$ cat config.mk
export PLATFORM = ihp-sg13g2
export DESIGN_NAME = load_wb_align_unit
export DESIGN_NICKNAME = d
export VERILOG_FILES = /design/src/rtl/load_wb_align_unit.sv
export SDC_FILE = /design/constraint.sdc
export NUM_CORES = 1
export LEC_CHECK = 0
export BUFFER_PORTS_ARGS = -buffer_cell sg13g2_buf_2
export CAP_MARGIN = 20
export CORE_ASPECT_RATIO = 2
export CORE_MARGIN = 35
export CORE_UTILIZATION = 40
export DETAILED_ROUTE_END_ITERATION = 8
export PLACE_DENSITY = 0.65
export SLEW_MARGIN = 20
export SYNTH_ARGS = -nofsm -noshare
export SYNTH_HDL_FRONTEND = slang
export SYNTH_SLANG_ARGS = --single-unit
$ cat constraint.sdc
create_clock -name clk -period 1.55 [get_ports clk]
set_clock_uncertainty 0.15 [all_clocks]
set_input_delay 0.155 -clock clk [delete_from_list [all_inputs] [get_ports clk]]
set_output_delay 0.155 -clock clk [all_outputs]
set_load 0.01 [all_outputs]
$ cat src/rtl/load_wb_align_unit.sv
// load_wb_align_unit: writeback stage that passes ALU results through or
// performs a load (byte/half/word/XLEN), aligning and extending the data.
//
// Optional feature macro: LOAD_WB_MISALIGN_SPLIT_EN
//   defined   -> word-crossing loads are split into two aligned reads
//   undefined -> word-crossing loads are rejected with misalign_err
//
// Ports:
//   clk, rst_n                 clock, async active-low reset
//   in_valid/in_ready          request handshake (ready only in IDLE)
//   wb_sel, alu_result, rd_in  request payload
//   mem_req/mem_addr/mem_gnt   aligned read request channel
//   mem_rvalid/mem_rdata       read response channel
//   wb_valid/wb_data/wb_rd     registered writeback pulse and payload
//   misalign_err               rejected misaligned access (with wb_valid)
module load_wb_align_unit #(
    parameter int unsigned XLEN = 32
) (
    input  logic            clk,
    input  logic            rst_n,
    input  logic            in_valid,
    output logic            in_ready,
    input  logic [2:0]      wb_sel,
    input  logic [XLEN-1:0] alu_result,
    input  logic [4:0]      rd_in,
    output logic            mem_req,
    output logic [XLEN-1:0] mem_addr,
    input  logic            mem_gnt,
    input  logic            mem_rvalid,
    input  logic [XLEN-1:0] mem_rdata,
    output logic            wb_valid,
    output logic [XLEN-1:0] wb_data,
    output logic [4:0]      wb_rd,
    output logic            misalign_err
);

    localparam int unsigned NB = XLEN / 8;
    localparam int unsigned OW = $clog2(NB);

    typedef enum logic [2:0] {
        IDLE,
        REQ0,
        WAIT0,
`ifdef LOAD_WB_MISALIGN_SPLIT_EN
        REQ1,
        WAIT1,
`endif
        RESP
    } state_e;

    state_e          state_q, state_d;
    logic [2:0]      sel_q, sel_d;
    logic [OW-1:0]   off_q, off_d;
    logic [4:0]      rd_q, rd_d;
    logic            in_ready_q, in_ready_d;
    logic            mem_req_q, mem_req_d;
    logic [XLEN-1:0] mem_addr_q, mem_addr_d;
    logic            wb_valid_q, wb_valid_d;
    logic [XLEN-1:0] wb_data_q, wb_data_d;
    logic [4:0]      wb_rd_q, wb_rd_d;
    logic            err_q, err_d;
    logic            cross_in;
`ifdef LOAD_WB_MISALIGN_SPLIT_EN
    logic [XLEN-1:0] rdata0_q, rdata0_d;
    logic            cross_q;
`endif

    // Access size in bytes; on XLEN=32 the word loads are full-width loads.
    function automatic logic [3:0] acc_size(input logic [2:0] sel);
        logic [3:0] sz;
        case (sel)
            3'b010, 3'b100: sz = 4'd1;
            3'b011, 3'b101: sz = 4'd2;
            3'b110, 3'b111: sz = (XLEN == 32) ? 4'(NB) : 4'd4;
            default:        sz = 4'(NB);
        endcase
        return sz;
    endfunction

    // True when the access spills past the end of the aligned word.
    function automatic logic crosses(input logic [OW-1:0] off, input logic [2:0] sel);
        return (5'(off) + 5'(acc_size(sel))) > 5'(NB);
    endfunction

    // Shift the addressed bytes down to bit 0 and extend per load type.
    function automatic logic [XLEN-1:0] extract(input logic [2*XLEN-1:0] pair,
                                                input logic [OW-1:0]     off,
                                                input logic [2:0]        sel);
        logic [2*XLEN-1:0] sh;
        logic [XLEN-1:0]   res;
        sh = pair >> {off, 3'b000};
        case (sel)
            3'b010:  res = XLEN'($signed(sh[7:0]));
            3'b100:  res = XLEN'(sh[7:0]);
            3'b011:  res = XLEN'($signed(sh[15:0]));
            3'b101:  res = XLEN'(sh[15:0]);
            3'b110:  res = (XLEN == 64) ? XLEN'($signed(sh[31:0])) : sh[XLEN-1:0];
            3'b111:  res = (XLEN == 64) ? XLEN'(sh[31:0]) : sh[XLEN-1:0];
            default: res = sh[XLEN-1:0];
        endcase
        return res;
    endfunction

    assign cross_in = crosses(alu_result[OW-1:0], wb_sel);
`ifdef LOAD_WB_MISALIGN_SPLIT_EN
    assign cross_q  = crosses(off_q, sel_q);
`endif

    // Next-state and registered-output computation.
    always_comb begin
        state_d    = state_q;
        sel_d      = sel_q;
        off_d      = off_q;
        rd_d       = rd_q;
        mem_req_d  = 1'b0;
        mem_addr_d = mem_addr_q;
        wb_valid_d = 1'b0;
        wb_data_d  = wb_data_q;
        wb_rd_d    = wb_rd_q;
        err_d      = err_q;
`ifdef LOAD_WB_MISALIGN_SPLIT_EN
        rdata0_d   = rdata0_q;
`endif

        case (state_q)
            IDLE: begin
                if (in_valid && in_ready_q) begin
                    sel_d = wb_sel;
                    off_d = alu_result[OW-1:0];
                    rd_d  = rd_in;
                    if (wb_sel == 3'b000) begin
                        state_d    = RESP;
                        wb_valid_d = 1'b1;
                        wb_data_d  = alu_result;
                        wb_rd_d    = rd_in;
                        err_d      = 1'b0;
                    end
`ifndef LOAD_WB_MISALIGN_SPLIT_EN
                    else if (cross_in) begin
                        state_d    = RESP;
                        wb_valid_d = 1'b1;
                        wb_data_d  = '0;
                        wb_rd_d    = rd_in;
                        err_d      = 1'b1;
                    end
`endif
                    else begin
                        state_d    = REQ0;
                        mem_req_d  = 1'b1;
                        mem_addr_d = {alu_result[XLEN-1:OW], OW'(0)};
                    end
                end
            end
            REQ0: begin
                mem_req_d = 1'b1;
                if (mem_gnt) begin
                    state_d   = WAIT0;
                    mem_req_d = 1'b0;
                end
            end
            WAIT0: begin
                if (mem_rvalid) begin
`ifdef LOAD_WB_MISALIGN_SPLIT_EN
                    if (cross_q) begin
                        state_d    = REQ1;
                        rdata0_d   = mem_rdata;
                        mem_req_d  = 1'b1;
                        mem_addr_d = mem_addr_q + XLEN'(NB);
                    end else
`endif
                    begin
                        state_d    = RESP;
                        wb_valid_d = 1'b1;
                        wb_data_d  = extract({{XLEN{1'b0}}, mem_rdata}, off_q, sel_q);
                        wb_rd_d    = rd_q;
                        err_d      = 1'b0;
                    end
                end
            end
`ifdef LOAD_WB_MISALIGN_SPLIT_EN
            REQ1: begin
                mem_req_d = 1'b1;
                if (mem_gnt) begin
                    state_d   = WAIT1;
                    mem_req_d = 1'b0;
                end
            end
            WAIT1: begin
                if (mem_rvalid) begin
                    state_d    = RESP;
                    wb_valid_d = 1'b1;
                    wb_data_d  = extract({mem_rdata, rdata0_q}, off_q, sel_q);
                    wb_rd_d    = rd_q;
                    err_d      = 1'b0;
                end
            end
`endif
            RESP:    state_d = IDLE;
            default: state_d = IDLE;
        endcase

        in_ready_d = (state_d == IDLE);
    end

    // State and output registers.
    always_ff @(posedge clk or negedge rst_n) begin
        if (!rst_n) begin
            state_q    <= IDLE;
            sel_q      <= 3'b000;
            off_q      <= '0;
            rd_q       <= 5'd0;
            in_ready_q <= 1'b1;
            mem_req_q  <= 1'b0;
            mem_addr_q <= '0;
            wb_valid_q <= 1'b0;
            wb_data_q  <= '0;
            wb_rd_q    <= 5'd0;
            err_q      <= 1'b0;
`ifdef LOAD_WB_MISALIGN_SPLIT_EN
            rdata0_q   <= '0;
`endif
        end else begin
            state_q    <= state_d;
            sel_q      <= sel_d;
            off_q      <= off_d;
            rd_q       <= rd_d;
            in_ready_q <= in_ready_d;
            mem_req_q  <= mem_req_d;
            mem_addr_q <= mem_addr_d;
            wb_valid_q <= wb_valid_d;
            wb_data_q  <= wb_data_d;
            wb_rd_q    <= wb_rd_d;
            err_q      <= err_d;
`ifdef LOAD_WB_MISALIGN_SPLIT_EN
            rdata0_q   <= rdata0_d;
`endif
        end
    end

    assign in_ready     = in_ready_q;
    assign mem_req      = mem_req_q;
    assign mem_addr     = mem_addr_q;
    assign wb_valid     = wb_valid_q;
    assign wb_data      = wb_data_q;
    assign wb_rd        = wb_rd_q;
    assign misalign_err = err_q;

endmodule

$ cat ihp-sg13g2_excerpts/config.mk
# Some lines of ihp-sg13g2/config.mk
# The design's config.mk overrides what is set with ?=.
export DONT_USE_CELLS += \
sg13g2_lgcp_1 \
sg13g2_sighold \
sg13g2_slgcp_1 \
sg13g2_dfrbp_2
export IO_PLACER_V ?= Metal2
export IO_PLACER_H ?= Metal3
export MIN_ROUTING_LAYER    ?= Metal2
export MAX_ROUTING_LAYER    ?= Metal5
$ cat ihp-sg13g2_excerpts/tech.lef
# Some lines of ihp-sg13g2/lef/sg13g2_tech.lef
LAYER Metal1
  TYPE ROUTING ;
  DIRECTION HORIZONTAL ;
  PITCH 0.42 ;
  WIDTH 0.16 ;
END Metal1
LAYER Metal2
  TYPE ROUTING ;
  DIRECTION VERTICAL ;
  PITCH 0.48 ;
  WIDTH 0.20 ;
END Metal2
LAYER Metal3
  TYPE ROUTING ;
  DIRECTION HORIZONTAL ;
  PITCH 0.42 ;
  WIDTH 0.20 ;
END Metal3
LAYER Metal4
  TYPE ROUTING ;
  DIRECTION VERTICAL ;
  PITCH 0.48 ;
  WIDTH 0.20 ;
END Metal4
LAYER Metal5
  TYPE ROUTING ;
  DIRECTION HORIZONTAL ;
  PITCH 0.42 ;
  WIDTH 0.20 ;
END Metal5
# Some lines of ihp-sg13g2/lef/sg13g2_stdcell.lef
SITE CoreSite
  CLASS CORE ;
  SIZE 0.48 BY 3.78 ;
END CoreSite
$ cat ihp-sg13g2_excerpts/setRC.tcl
# Some lines of ihp-sg13g2/setRC.tcl
# Resistance in kohm and capacitance in pF, per um of wire. Final timing uses extracted values instead.
set_layer_rc -layer Metal2 -resistance 2.53519E-03 -capacitance 1.69121E-04
set_layer_rc -layer Metal3 -resistance 1.54329E-03 -capacitance 1.82832E-04
set_layer_rc -layer Metal4 -resistance 6.31424E-04 -capacitance 1.66454E-04
set_layer_rc -layer Metal5 -resistance 6.84051E-04 -capacitance 8.57431E-05
set_wire_rc -signal -resistance 2.07259E-03 -capacitance 1.73072E-04
set_wire_rc -clock -resistance 2.48603E-03 -capacitance 1.44812E-04
$ cat ihp-sg13g2_excerpts/cells.lib
/* Excerpt of the cell library that the flow read, with its values unchanged. Cells: for some kinds
   of gate, the type with the most total area after synthesis of run 1. It also covers part of the
   worst setup path after layout of run 1. Some of that path's arcs have their delay table, in full.
   Of an arc's conditions, only those that set its delay on the path are kept. Other cells,
   attributes and tables are omitted. */
/* ihp-sg13g2/lib/sg13g2_stdcell_typ_1p20V_25C.lib */
library (sg13g2_stdcell_typ_1p20V_25C) {
  delay_model : table_lookup;
  capacitive_load_unit (1,pf);
  leakage_power_unit : "1pW";
  time_unit : "1ns";
  voltage_unit : "1V";
  input_threshold_pct_fall : 50;
  input_threshold_pct_rise : 50;
  nom_temperature : 25;
  nom_voltage : 1.2;
  output_threshold_pct_fall : 50;
  output_threshold_pct_rise : 50;
  slew_lower_threshold_pct_fall : 20;
  slew_lower_threshold_pct_rise : 20;
  slew_upper_threshold_pct_fall : 80;
  slew_upper_threshold_pct_rise : 80;
  operating_conditions (sg13g2_stdcell_typ_1p20V_25C) {
    process : 1;
    temperature : 25;
    voltage : 1.2;
  }
  lu_table_template (TIMING_DELAY_7x7ds1) {
    variable_1 : input_net_transition;
    variable_2 : total_output_net_capacitance;
  }
  cell (sg13g2_a21oi_1) {
    area : 9.072;
    cell_leakage_power : 114.477;
    pin (Y) {
      direction : "output";
      function : "!((A1*A2)+B1)";
      max_capacitance : 0.3;
    }
    pin (A1) {
      direction : "input";
      capacitance : 0.00301392;
    }
    pin (A2) {
      direction : "input";
      capacitance : 0.00304949;
    }
    pin (B1) {
      direction : "input";
      capacitance : 0.00287829;
    }
  }
  cell (sg13g2_buf_8) {
    area : 23.5872;
    pin (X) {
      direction : "output";
      function : "A";
      max_capacitance : 2.4;
      timing () {
        related_pin : "A";
        timing_sense : positive_unate;
        timing_type : combinational;
        cell_rise (TIMING_DELAY_7x7ds1) {
          index_1 ("0.0186, 0.0966, 0.174, 0.3294, 0.6408, 1.263, 2.5074");
          index_2 ("0.001, 0.1872, 0.312, 0.5184, 0.864, 1.44, 2.4");
          values ( \
            "0.0558704, 0.128711, 0.172578, 0.244419, 0.365035, 0.565099, 0.898737", \
            "0.0936785, 0.167695, 0.211413, 0.283443, 0.403843, 0.604508, 0.938082", \
            "0.118276, 0.194256, 0.23788, 0.309986, 0.430223, 0.630608, 0.964049", \
            "0.153844, 0.234287, 0.277558, 0.348997, 0.468887, 0.668695, 1.00243", \
            "0.202884, 0.292883, 0.335451, 0.406911, 0.526009, 0.725633, 1.05896", \
            "0.269509, 0.377137, 0.419155, 0.489546, 0.608051, 0.806617, 1.13888", \
            "0.359444, 0.487487, 0.536873, 0.606497, 0.725066, 0.923544, 1.25452" \
          );
        }
      }
    }
    pin (A) {
      direction : "input";
      capacitance : 0.00856578;
    }
  }
  cell (sg13g2_dfrbpq_1) {
    area : 48.9888;
    cell_leakage_power : 510.516;
    pin (Q) {
      direction : "output";
      function : "IQ";
      max_capacitance : 0.3;
    }
    pin (CLK) {
      direction : "input";
      capacitance : 0.00276968;
    }
    pin (D) {
      direction : "input";
      capacitance : 0.00141962;
    }
    pin (RESET_B) {
      direction : "input";
      capacitance : 0.00508666;
    }
    ff (IQ,IQN) {
      clear : "RESET_B'";
      clocked_on : "CLK";
      next_state : "D";
    }
  }
  cell (sg13g2_mux2_1) {
    area : 18.144;
    cell_leakage_power : 246.339;
    pin (X) {
      direction : "output";
      function : "(!S*A0)+(S*A1)";
      max_capacitance : 0.3;
      timing () {
        related_pin : "S";
        timing_sense : negative_unate;
        timing_type : combinational;
        when : "(A0 * !A1)";
        cell_fall (TIMING_DELAY_7x7ds1) {
          index_1 ("0.0186, 0.0966, 0.174, 0.3294, 0.6408, 1.263, 2.5074");
          index_2 ("0.001, 0.0234, 0.039, 0.0648, 0.108, 0.18, 0.3");
          values ( \
            "0.138607, 0.204684, 0.240811, 0.299048, 0.395457, 0.555442, 0.821987", \
            "0.171992, 0.237997, 0.274246, 0.332492, 0.428918, 0.58914, 0.855724", \
            "0.193266, 0.259153, 0.295551, 0.353757, 0.450214, 0.610351, 0.876965", \
            "0.223782, 0.289763, 0.326061, 0.384371, 0.480781, 0.640974, 0.90745", \
            "0.268417, 0.334422, 0.370815, 0.429111, 0.525507, 0.685743, 0.952196", \
            "0.330238, 0.396961, 0.433315, 0.491585, 0.588106, 0.748273, 1.01484", \
            "0.412935, 0.481315, 0.517845, 0.576458, 0.672935, 0.833431, 1.0999" \
          );
        }
      }
    }
    pin (A0) {
      direction : "input";
      capacitance : 0.00278055;
    }
    pin (A1) {
      direction : "input";
      capacitance : 0.00288461;
    }
    pin (S) {
      direction : "input";
      capacitance : 0.00505031;
    }
  }
  cell (sg13g2_o21ai_1) {
    area : 9.072;
    cell_leakage_power : 126.64;
    pin (Y) {
      direction : "output";
      function : "!((A1+A2)*B1)";
      max_capacitance : 0.3;
      timing () {
        related_pin : "A2";
        timing_sense : negative_unate;
        timing_type : combinational;
        cell_rise (TIMING_DELAY_7x7ds1) {
          index_1 ("0.0186, 0.0966, 0.174, 0.3294, 0.6408, 1.263, 2.5074");
          index_2 ("0.001, 0.0234, 0.039, 0.0648, 0.108, 0.18, 0.3");
          values ( \
            "0.0584838, 0.216364, 0.323736, 0.501108, 0.797254, 1.29094, 2.11355", \
            "0.0878974, 0.251992, 0.359716, 0.537206, 0.834034, 1.32767, 2.1505", \
            "0.108542, 0.286795, 0.394957, 0.572486, 0.869307, 1.3633, 2.186", \
            "0.138326, 0.351492, 0.466028, 0.646014, 0.942668, 1.43697, 2.25916", \
            "0.182284, 0.454787, 0.590403, 0.787454, 1.09313, 1.58775, 2.4096", \
            "0.246029, 0.602823, 0.773941, 1.01491, 1.36082, 1.8818, 2.7062", \
            "0.341258, 0.812032, 1.03885, 1.34698, 1.78162, 2.39048, 3.28783" \
          );
        }
      }
    }
    pin (A1) {
      direction : "input";
      capacitance : 0.00337155;
    }
    pin (A2) {
      direction : "input";
      capacitance : 0.0033406;
    }
    pin (B1) {
      direction : "input";
      capacitance : 0.00320963;
    }
  }
}
* Yosys cells after proc, flatten, opt, wreduce, memory -nomap -nowiden
Cells that the tools add are included.
** Cells by class
- $add $sub $neg :: 1
- Muxes and demuxes :: 33
- Equal/unequal tests :: 13
- Bitwise gates (word level) :: 2
- Reductions and logical operators :: 10
- Shift operators :: 1
- $lt $le $gt $ge :: 1
** Operators by type and width (count)
- 2-to-1 mux 32 bit :: 4
- one-hot mux 32 bit (4 select lines) :: 1
- one-hot mux 32 bit (2 select lines) :: 1
- >> shifter 32 x 5 -> 32 bit :: 1
- 2-to-1 mux 5 bit :: 4
- equality test 3 x 2 -> 1 bit, second input constant :: 5
- equality test 3 bit, second input constant :: 4
- 2-to-1 mux 1 bit :: 12
- one-hot mux 5 bit (2 select lines) :: 1
- zero test 3 bit :: 3
- 2-to-1 mux 3 bit :: 3
- one-hot mux 3 bit (3 select lines) :: 1
- AND reduction 4 bit :: 2
- one-hot mux 1 bit (2 select lines) :: 3
- one-hot mux 3 bit (2 select lines) :: 1
- adder 2 x 4 -> 5 bit :: 1
- > comparator 5 x 3 -> 1 bit, second input constant :: 1
- 2-to-1 mux 2 bit :: 2
- inequality test 2 bit, second input constant :: 2
- OR reduction 2 bit :: 2
- equality test 3 x 1 -> 1 bit, second input constant :: 1
- inequality test 3 bit, second input constant :: 1
- NOT 1 bit :: 2
- AND reduction 2 bit :: 1
- 2 further kinds :: 2
** Word-level totals
- Word-level logic and storage cells :: 72
- Output and inout bits :: 73
- Flip-flop bits (word level) :: 84

* Depth between registers and ports, before layout
Gate-level depths: netlist of run 1.
- Word-level depth :: 10
- Gate-level depth with buffers :: 9
- Gate-level depth less buffers :: 5

* Worst setup path after synthesis of run 1
No wires, ideal clock.
- Path kind :: register -> register
- From :: register state_q[1]
- To :: register wb_data_q[28], in the netlist wb_data[28]
- Setup time :: 119 ps
- Arrival time :: 1004 ps
- Cell stages (with the launch flop) :: 9
- Path slack :: 277 ps
- Data required time :: 1281 ps
- Path through :: dfrbpq_1 -> nor2b_1 -> buf_1 -> nand2_1 -> o21ai_1 -> buf_4 -> buf_8 -> mux2_1 -> a21o_1
** Between the ends
- Word-level cells in the longest chain between the ends :: 3
** Ends and longest elaborated chain
- start, declared :: RTL line 51 : state_e state_q, state_d;
- start signal, assigned :: RTL line 223 : state_q <= state_d;
- equality test 3 x 2 -> 1 bit or zero test 3 bit (tied branches) :: RTL line 125 : case (state_q)
- inequality test 2 bit (no line) (tied with other cells)
- AND reduction 4 bit (no line)
- end signal, assigned :: RTL line 231 : wb_data_q <= wb_data_d;
- end, declared :: RTL line 59 : logic [XLEN-1:0] wb_data_q, wb_data_d;
Several ways; a longest one is shown, not always the timed one.
A chain may end at the register's enable or synchronous reset.

* Worst setup path after layout of run 1
- From :: register state_q[0]
- To :: register wb_data_q[25], in the netlist wb_data[25]
The elaborated chain is that of the path after synthesis.

* Use of the excerpt's cells after synthesis of run 1
** Cells by type
- dfrbpq_1 :: count 83, area of all instances 4066.1 um^2
- mux2_1 :: count 67, area of all instances 1215.6 um^2
- a21oi_1 :: count 41, area of all instances 372.0 um^2
- o21ai_1 :: count 31, area of all instances 281.2 um^2
- buf_8 :: count 2, area of all instances 47.2 um^2
- other types (26) :: count 199, area of all instances 1882.5 um^2
- all cells :: count 423, area of all instances 7864.6 um^2

* Slew, load and delay along the final worst setup path of run 1
Extracted parasitics: loads include the wires, and delays are computed at the effective capacitance, not at the whole load.
** Start of the path
- Path kind :: register -> register
- Clock arrival at the launching flip-flop :: 0.2966 ns
** Arc by arc
- dfrbpq_1 :: pins CLK -> Q, edge in and out rise -> fall, input wire delay 0.0000 ns, slew at the input 0.0282 ns, output load 0.0244 pF, arc delay 0.2158 ns, arrival at the output 0.5124 ns
- or4_1 :: pins A -> X, edge in and out fall -> fall, input wire delay 0.0003 ns, slew at the input 0.0808 ns, output load 0.0146 pF, arc delay 0.2598 ns, arrival at the output 0.7725 ns
- o21ai_1 :: pins A2 -> Y, edge in and out fall -> rise, input wire delay 0.0003 ns, slew at the input 0.0794 ns, output load 0.0171 pF, arc delay 0.1982 ns, arrival at the output 0.9710 ns
- buf_8 :: pins A -> X, edge in and out rise -> rise, input wire delay 0.0003 ns, slew at the input 0.1992 ns, output load 0.0463 pF, arc delay 0.1422 ns, arrival at the output 1.1135 ns
- buf_2 :: pins A -> X, edge in and out rise -> rise, input wire delay 0.0013 ns, slew at the input 0.0425 ns, output load 0.0312 pF, arc delay 0.1139 ns, arrival at the output 1.2286 ns
- mux2_1 :: pins S -> X, edge in and out rise -> fall, input wire delay 0.0003 ns, slew at the input 0.0730 ns, output load 0.0045 pF, arc delay 0.1722 ns, arrival at the output 1.4012 ns
- a21o_1 :: pins B1 -> X, edge in and out fall -> fall, input wire delay 0.0000 ns, slew at the input 0.0387 ns, output load 0.0036 pF, arc delay 0.1062 ns, arrival at the output 1.5074 ns
** End of the path
- Arrival time :: 1.5074 ns
- Data required time :: 1.5853 ns
- Path slack :: 0.0779 ns

==> results.toml, run 1 <==
[floorplan]
dieHeight_um = 268
initial_utilization_pct = 41.3
rows = 51
tapCellCount = 0
dieWidth_um = 169
fp.coreArea_mm2 = 0.0191
pin_count = 150
die-area_mm2 = 0.0454

[yosys]
synthDistinctLibCells = 31
synth.most_common_cell = "dfrbpq_1"
ys_seq_area_share_pct = 51.7
yosys-top-cells-area = "dfrbpq_1 52%, mux2_1 15%, a21oi_1 4.7%"
yosys.area.top_type_share_pct = 51.7
synth_seq_cells = 83
netlist_area_mm2 = 0.00787
ys_warn_count = 1
avgSynthCellArea_um2 = 18.6
yosysTopAreaCell = "dfrbpq_1"
synth_common_cells = "83 x dfrbpq_1, 67 x mux2_1, 41 x a21oi_1"
ys.flop_type = "dfrbpq_1"
syn_inst = 423

[outcome]
failed_checks = "fanout limit"
status = "finished with violations"

[global_route]
grt_pass1_vias = 4216
grt_overflow = 0
antenna_found_initial = 0
grt_pass1_wl_mm = 33.4
grtUsageTotal_pct = 6.89
grt_max_degree = 17

[clock_network]
post-cts-setup-buffers = 0
cts_inserted_buffers = 17
clk_pin_slew_ns = 0.03
htreeDepth = 4
cts_root_buf = "buf_8"
clk_path_buf_depth = 2
clkSinkCount = 83
cts_tree = "built"
worstSkewPairLatency_ns = 0.30

[final_layout]
area_growth_pct = 39.4
multi_input_area_mm2 = 0.00343
final_area_mm2 = 0.0110
drive_above_1_share_pct = 27.2
diodes = 0
fin_util_pct = 57.5
num-fill-cells = 1006
regArea_mm2 = 0.00407
nNetsFinal = 742

[worst_setup_path]
crit_fanout = 7
path_delay_family = "compound AO/OA/AOI/OAI gates"
worst-setup-path-type = "flop to flop"
path_cells = "or4_1 > o21ai_1 > buf_8 > buf_2 > mux2_1 > a21o_1"
critPathArrivalTime_ns = 1.51
slowest_stage = "or4_1"
end_kind = "flop"
cp_slowest_stage_delay_ns = 0.26
path_buf_inv = 2
cp_data_required_time_ns = 1.59
critPathLaunchType = "flop"

[flow_run]
maxCapViolations = 0

[sta]
drv_fanout = 1
finalSetupTns_ns = 0
max_freq_mhz = 679
hold_viol = 0
min_period_ns = 1.47
finalSetupViolCount = 0
maxSlewHeadroom_pct = 87.7
drv_slew = 0
fin_ws_ns = 0.0779
period_share_pct = 95.0
tightest_slew_ns = 0.309
rsz0062_at_grt = "false"

[power_and_ir_drop]
sequentialPowerShare_pct = 44.6
power.share.clock_pct = 21.3
ir_drop_mv = 18.7
switching_share_pct = 27.9
power_frac_comb_pct = 34.1
p_switching_mw = 2.99
p_leak_nw = 595
power.density_mw_per_mm2 = 979
p_int_mw = 7.74
total_power_mw = 10.7

[routing]
drc_errors = 0
drt_pass1_iterations = 4
wl_per_cell_um = 34.8
wirelength_mm = 23.6
drtAntennaViolNets = 0
routed-via-count = 4032
drtIter0Drc = 218
routed_via_density = 5.96

[placed_design]
dp_slack_ns = 0.0279
place.detailed.hpwl_mm = 19.0
placed_area_mm2 = 0.00938
gp_congestion = 0.569
port-buffer-count = 147

[worst_hold_path]
hold_path.class = "input port to flop"
[power groups by stage]
stage | logic [mW] | registers, mW | clock network (mW)
6_report | 3.66 | 4.79 | 2.28
4_1_cts | 3.67 | 4.78 | 2.31
5_1_grt | 4.05 | 4.88 | 2.41
3_5_place_dp | 3.58 | 4.80 | 0
3_3_place_gp | 3.53 | 4.77 | 0
2_1_floorplan | 1.98 | 4.88 | 0
[registers in the layout, summed over array words and instances, names as in the netlist]
name / count
in_ready: 1
mem_addr: 30
mem_req: 1
misalign_err: 1
off_q: 2
rd_q: 5
sel_q: 3
state_q: 2
wb_data: 32
wb_rd: 5
wb_valid: 1
[repair_timing]
action	4_1_cts	5_1_grt
hold buffers	44	2
gates resized for setup	0	7
hold endpoints to repair	69	2
endpoints found under the setup margin	0	25
[cells in the final DEF (no fill, tap or decap), types with 9 or more instances in the layout]
cell           count
a22oi_1           22
dlygate4sd3_1     46
mux2_1            67
and2_1            30
dfrbpq_1          83
buf_1             49
o21ai_1           31
nor2b_1           11
inv_1             18
nor2_1            35
buf_2            159
a221oi_1           9
a21o_1             9
a21oi_1           41
buf_16            16
nand2_1           20
[cell type report]
class | count | area share [%]
clock buffers | 17 | 6.83
clock inverters | 13 | 0.645
inverters | 5 | 0.248
multi-input cells | 299 | 31.3
flip-flops and latches | 83 | 37.1
tie cells | 2 | 0.132
repair buffers | 257 | 23.8
[per-stage QoR]
| stage | hold WS, ns | std cells |
|---|---|---|
| 3_5_place_dp | 0.144 | 600 |
| 5_1_grt | 0.000766 | 676 |
| 4_1_cts | 0.00827 | 674 |
| 2_1_floorplan | 0.0874 | 424 |
| 3_3_place_gp | 0.142 | 600 |
| 6_report | 0.0217 | 676 |
[cell families (layout without fill, tap and decap cells)]
logic type | count (synthesis) | in the layout | share of synthesized area [%]
simple gates | 117 | 117 | 12.7
compound gates | 112 | 112 | 14.5
mux | 68 | 68 | 15.9
other cells | 1 | 2 | 0.0923
buf+inv | 40 | 292 | 4.73
xor+xnor | 2 | 2 | 0.369
flops | 83 | 83 | 51.7
[per-layer routing]
metal | wire length (um) | part of all wire [%] | vias to the layer above | track usage [%]
Metal5 | 0 | 0 | - | 0
Metal2 | 12300 | 52 | 1900 | 17.6
Metal1 | - | - | 2057 | -
Metal3 | 10500 | 45 | 75 | 10.6
Metal4 | 748 | 3.2 | 0 | 0
[worst reg2reg max path: stages (launching register included)]
cell and delay (ns):
dfrbpq_1 0.22, or4_1 0.26, o21ai_1 0.20, buf_8 0.14, buf_2 0.12, mux2_1 0.17, a21o_1 0.11
[worst paths after layout]
| kind | from | to | slack, ns | depth (start not counted) |
|---|---|---|---|---|
| min in group asynchronous | rst_n | wb_data[29]$_DFFE_PN0P_ | 0.31 | 2 |
| min reg2reg | wb_data[0]$_DFFE_PN0P_ | wb_data[0]$_DFFE_PN0P_ | 0.15 | 2 |
| max | state_q[0]$_DFF_PN0_ | wb_data[25]$_DFFE_PN0P_ | 0.08 | 6 |
| max reg2reg | state_q[0]$_DFF_PN0_ | wb_data[25]$_DFFE_PN0P_ | 0.08 | 6 |
| min | mem_rdata[28] | wb_data[28]$_DFFE_PN0P_ | 0.02 | 4 |
| max in group asynchronous | rst_n | mem_addr[7]$_DFFE_PN0P_ | 0.47 | 4 |
No activity file was read; power rests on OpenSTA's default activity.
==> run 2, diff against run 1 <==
--- a/config.mk
+++ b/config.mk
@@ -5,13 +5,12 @@
 export SDC_FILE = /design/constraint.sdc
 export NUM_CORES = 1
 export LEC_CHECK = 0
+export ABC_AREA = 1
 export BUFFER_PORTS_ARGS = -buffer_cell sg13g2_buf_2
 export CAP_MARGIN = 20
 export CORE_ASPECT_RATIO = 2
-export CORE_MARGIN = 35
 export CORE_UTILIZATION = 40
 export DETAILED_ROUTE_END_ITERATION = 8
-export PLACE_DENSITY = 0.65
 export SLEW_MARGIN = 20
 export SYNTH_ARGS = -nofsm -noshare
 export SYNTH_HDL_FRONTEND = slang
==> results.toml, run 2 <==
[routing]
drt_pass1_iterations = 5
wirelength_mm = 23.4
drtAntennaViolNets = 0
drc_errors = 0
routed_via_density = 5.74
routed-via-count = 4974
drtIter0Drc = 358
wl_metal4_mm = 1.31
wl_metal3_mm = 9.60
wl_per_cell_um = 27.0
wl_metal2_mm = 12.5

[outcome]
status = "finished with violations"
failed_checks = "fanout limit"

[sta]
max_freq_mhz = 682
finalSetupTns_ns = 0
min_period_ns = 1.47
period_share_pct = 94.6
fin_ws_ns = 0.0845
hold_viol = 0
maxSlewHeadroom_pct = 89.7
rsz0062_at_grt = "false"
tightest_slew_ns = 0.258
drv_slew = 0
drv_fanout = 1
finalSetupViolCount = 0

[yosys]
netlist_area_mm2 = 0.00875
synth_seq_cells = 83
ys.flop_type = "dfrbpq_1"
ys_seq_area_share_pct = 46.5
avgSynthCellArea_um2 = 14.4
yosysTopAreaCell = "dfrbpq_1"
syn_inst = 608
synth_common_cells = "107 x nand2_1, 83 x dfrbpq_1, 73 x nor2_1"
yosys-top-cells-area = "dfrbpq_1 46%, nand2_1 8.9%, nand3_1 7.3%"
synth.most_common_cell = "nand2_1"
synthDistinctLibCells = 28
yosys.area.top_type_share_pct = 46.5
ys_warn_count = 1

[global_route]
grtUsageTotal_pct = 9.56
grt_max_degree = 17
antenna_found_initial = 0
grt_pass1_vias = 5030
grt_overflow = 0
grt_pass1_wl_mm = 35.4

[floorplan]
dieHeight_um = 244
tapCellCount = 0
fp.coreArea_mm2 = 0.0213
rows = 54
initial_utilization_pct = 41.1
pin_count = 150
dieWidth_um = 140
die-area_mm2 = 0.0341

[power_and_ir_drop]
power.density_mw_per_mm2 = 935
p_leak_nw = 681
ir_drop_mv = 7.94

[clock_network]
clkSinkCount = 83
worstSkewPairLatency_ns = 0.30
htreeDepth = 4
clk_pin_slew_ns = 0.03
cts_inserted_buffers = 17
cts_root_buf = "buf_8"
cts_tree = "built"
post-cts-setup-buffers = 0
clk_path_buf_depth = 2

[flow_run]
maxCapViolations = 0

[worst_setup_path]
cp_data_required_time_ns = 1.58
r2r_cells = 9
worst-setup-path-type = "input port to flop"
end_kind = "flop"
regToRegSetupSlack_ns = 0.14
crit_fanout = 8
critPathArrivalTime_ns = 1.50
reg2reg_from = "off_q[0]$_DFFE_PN0P_"
worstReg2RegEnd = "wb_data[21]$_DFFE_PN0P_"
critPathLaunchType = "input port"

[final_layout]
num-fill-cells = 1256
largest_reg_flops = 32
mostFrequentLayoutCells = "163 x buf_2, 107 x nand2_1, 82 x dfrbpq_1, 73 x nor2_1, 70 x nand3_1"
fin_util_pct = 54.4
drive_above_1_share_pct = 26.3
layout.cells.most_common = "buf_2"
nNetsFinal = 933
diodes = 0
final_area_mm2 = 0.0116
area_growth_pct = 32.2

[placed_design]
gp_congestion = 0.555
port-buffer-count = 147
dp_slack_ns = 0.0920
placed_area_mm2 = 0.0101
place.detailed.hpwl_mm = 19.3

[worst_hold_path]
hold_path.class = "input port to async pin"
[run 2: cell count changes after synthesis, sizes merged, moves of 21 or more]
cell and delta:
inv +57, a21oi +23, nand2 +100, o21ai +31, nand3 +67, mux2 -65
a22oi -21, and2 -29, nor2 +43
[run 2: worst max path at each step]
stage          cells after the start                       to            startpoint  slack [ns]
3_3_place_gp                       9  wb_data[13]$_DFFE_PN0P_  off_q[0]$_DFFE_PN0P_        0.11
5_1_grt                           10  mem_addr[3]$_DFFE_PN0P_             wb_sel[1]        0.01
2_1_floorplan                     12   wb_data[9]$_DFFE_PN0P_  state_q[0]$_DFF_PN0_        0.41
3_5_place_dp                       9  wb_data[13]$_DFFE_PN0P_  off_q[0]$_DFFE_PN0P_        0.09
6_report                          10  wb_data[26]$_DFFE_PN0P_             wb_sel[1]        0.08
4_1_cts                            9  wb_data[13]$_DFFE_PN0P_  off_q[0]$_DFFE_PN0P_        0.08
[run 2: kinds of logic after synthesis]
family                 count (synthesis)  synth area share (%)
AO/OA/AOI/OAI                        127                  14.2
multiplexers                           2                 0.415
flip-flops                            83                  46.5
other                                  1                0.0830
AND/OR/NAND/NOR                      283                  26.2
buffers and inverters                109                  12.2
XOR/XNOR                               3                 0.498
[run 2: what timing repair did]
item                       4_1_cts  5_1_grt
setup endpoints to repair        0       14
resized for setup                0        3
hold endpoints to repair        65        0
hold buffers                    41        0
[run 2: metal layers]
layer   track usage, %  part of all wire (%)  vias to the layer above
Metal5               0                     0                        -
Metal4           0.645                   5.6                        0
Metal3            13.4                    41                      159
Metal2            25.9                    53                     2289
Metal1               -                     -                     2526
[run 2: area by class of cell]
class | instances | area [um2] | area share (%)
tie | 2 | 14.5 | 0.126
sequential | 83 | 4070 | 35.2
inverter | 62 | 363 | 3.14
multi-input combinational | 415 | 3610 | 31.2
timing repair buffer | 275 | 2690 | 23.2
clock inverter | 13 | 70.8 | 0.612
clock buffer | 17 | 749 | 6.48
[run 2: power by group]
part | switching, mW | internal (mW)
Combinational | 2.21 | 1.55
Sequential | 0.411 | 4.37
Clock | 0.706 | 1.57
[run 2: worst max-delay path, cell delays in order]
cell	delay [ns]
dlygate4sd3_1	0.36
buf_2	0.09
nor3_2	0.17
nor2_2	0.07
nand2_2	0.04
nand2_2	0.06
buf_2	0.15
buf_1	0.17
a21oi_1	0.14
a21oi_2	0.08
[run 2: metrics by stage]
step	cells	hold slack (ns)	total power [mW]
2_1_floorplan	609	0.102	7.17
3_3_place_gp	796	0.128	8.40
3_5_place_dp	796	0.131	8.48
4_1_cts	867	0.0564	10.9
5_1_grt	867	0.0685	11.4
6_report	867	0.0685	10.8
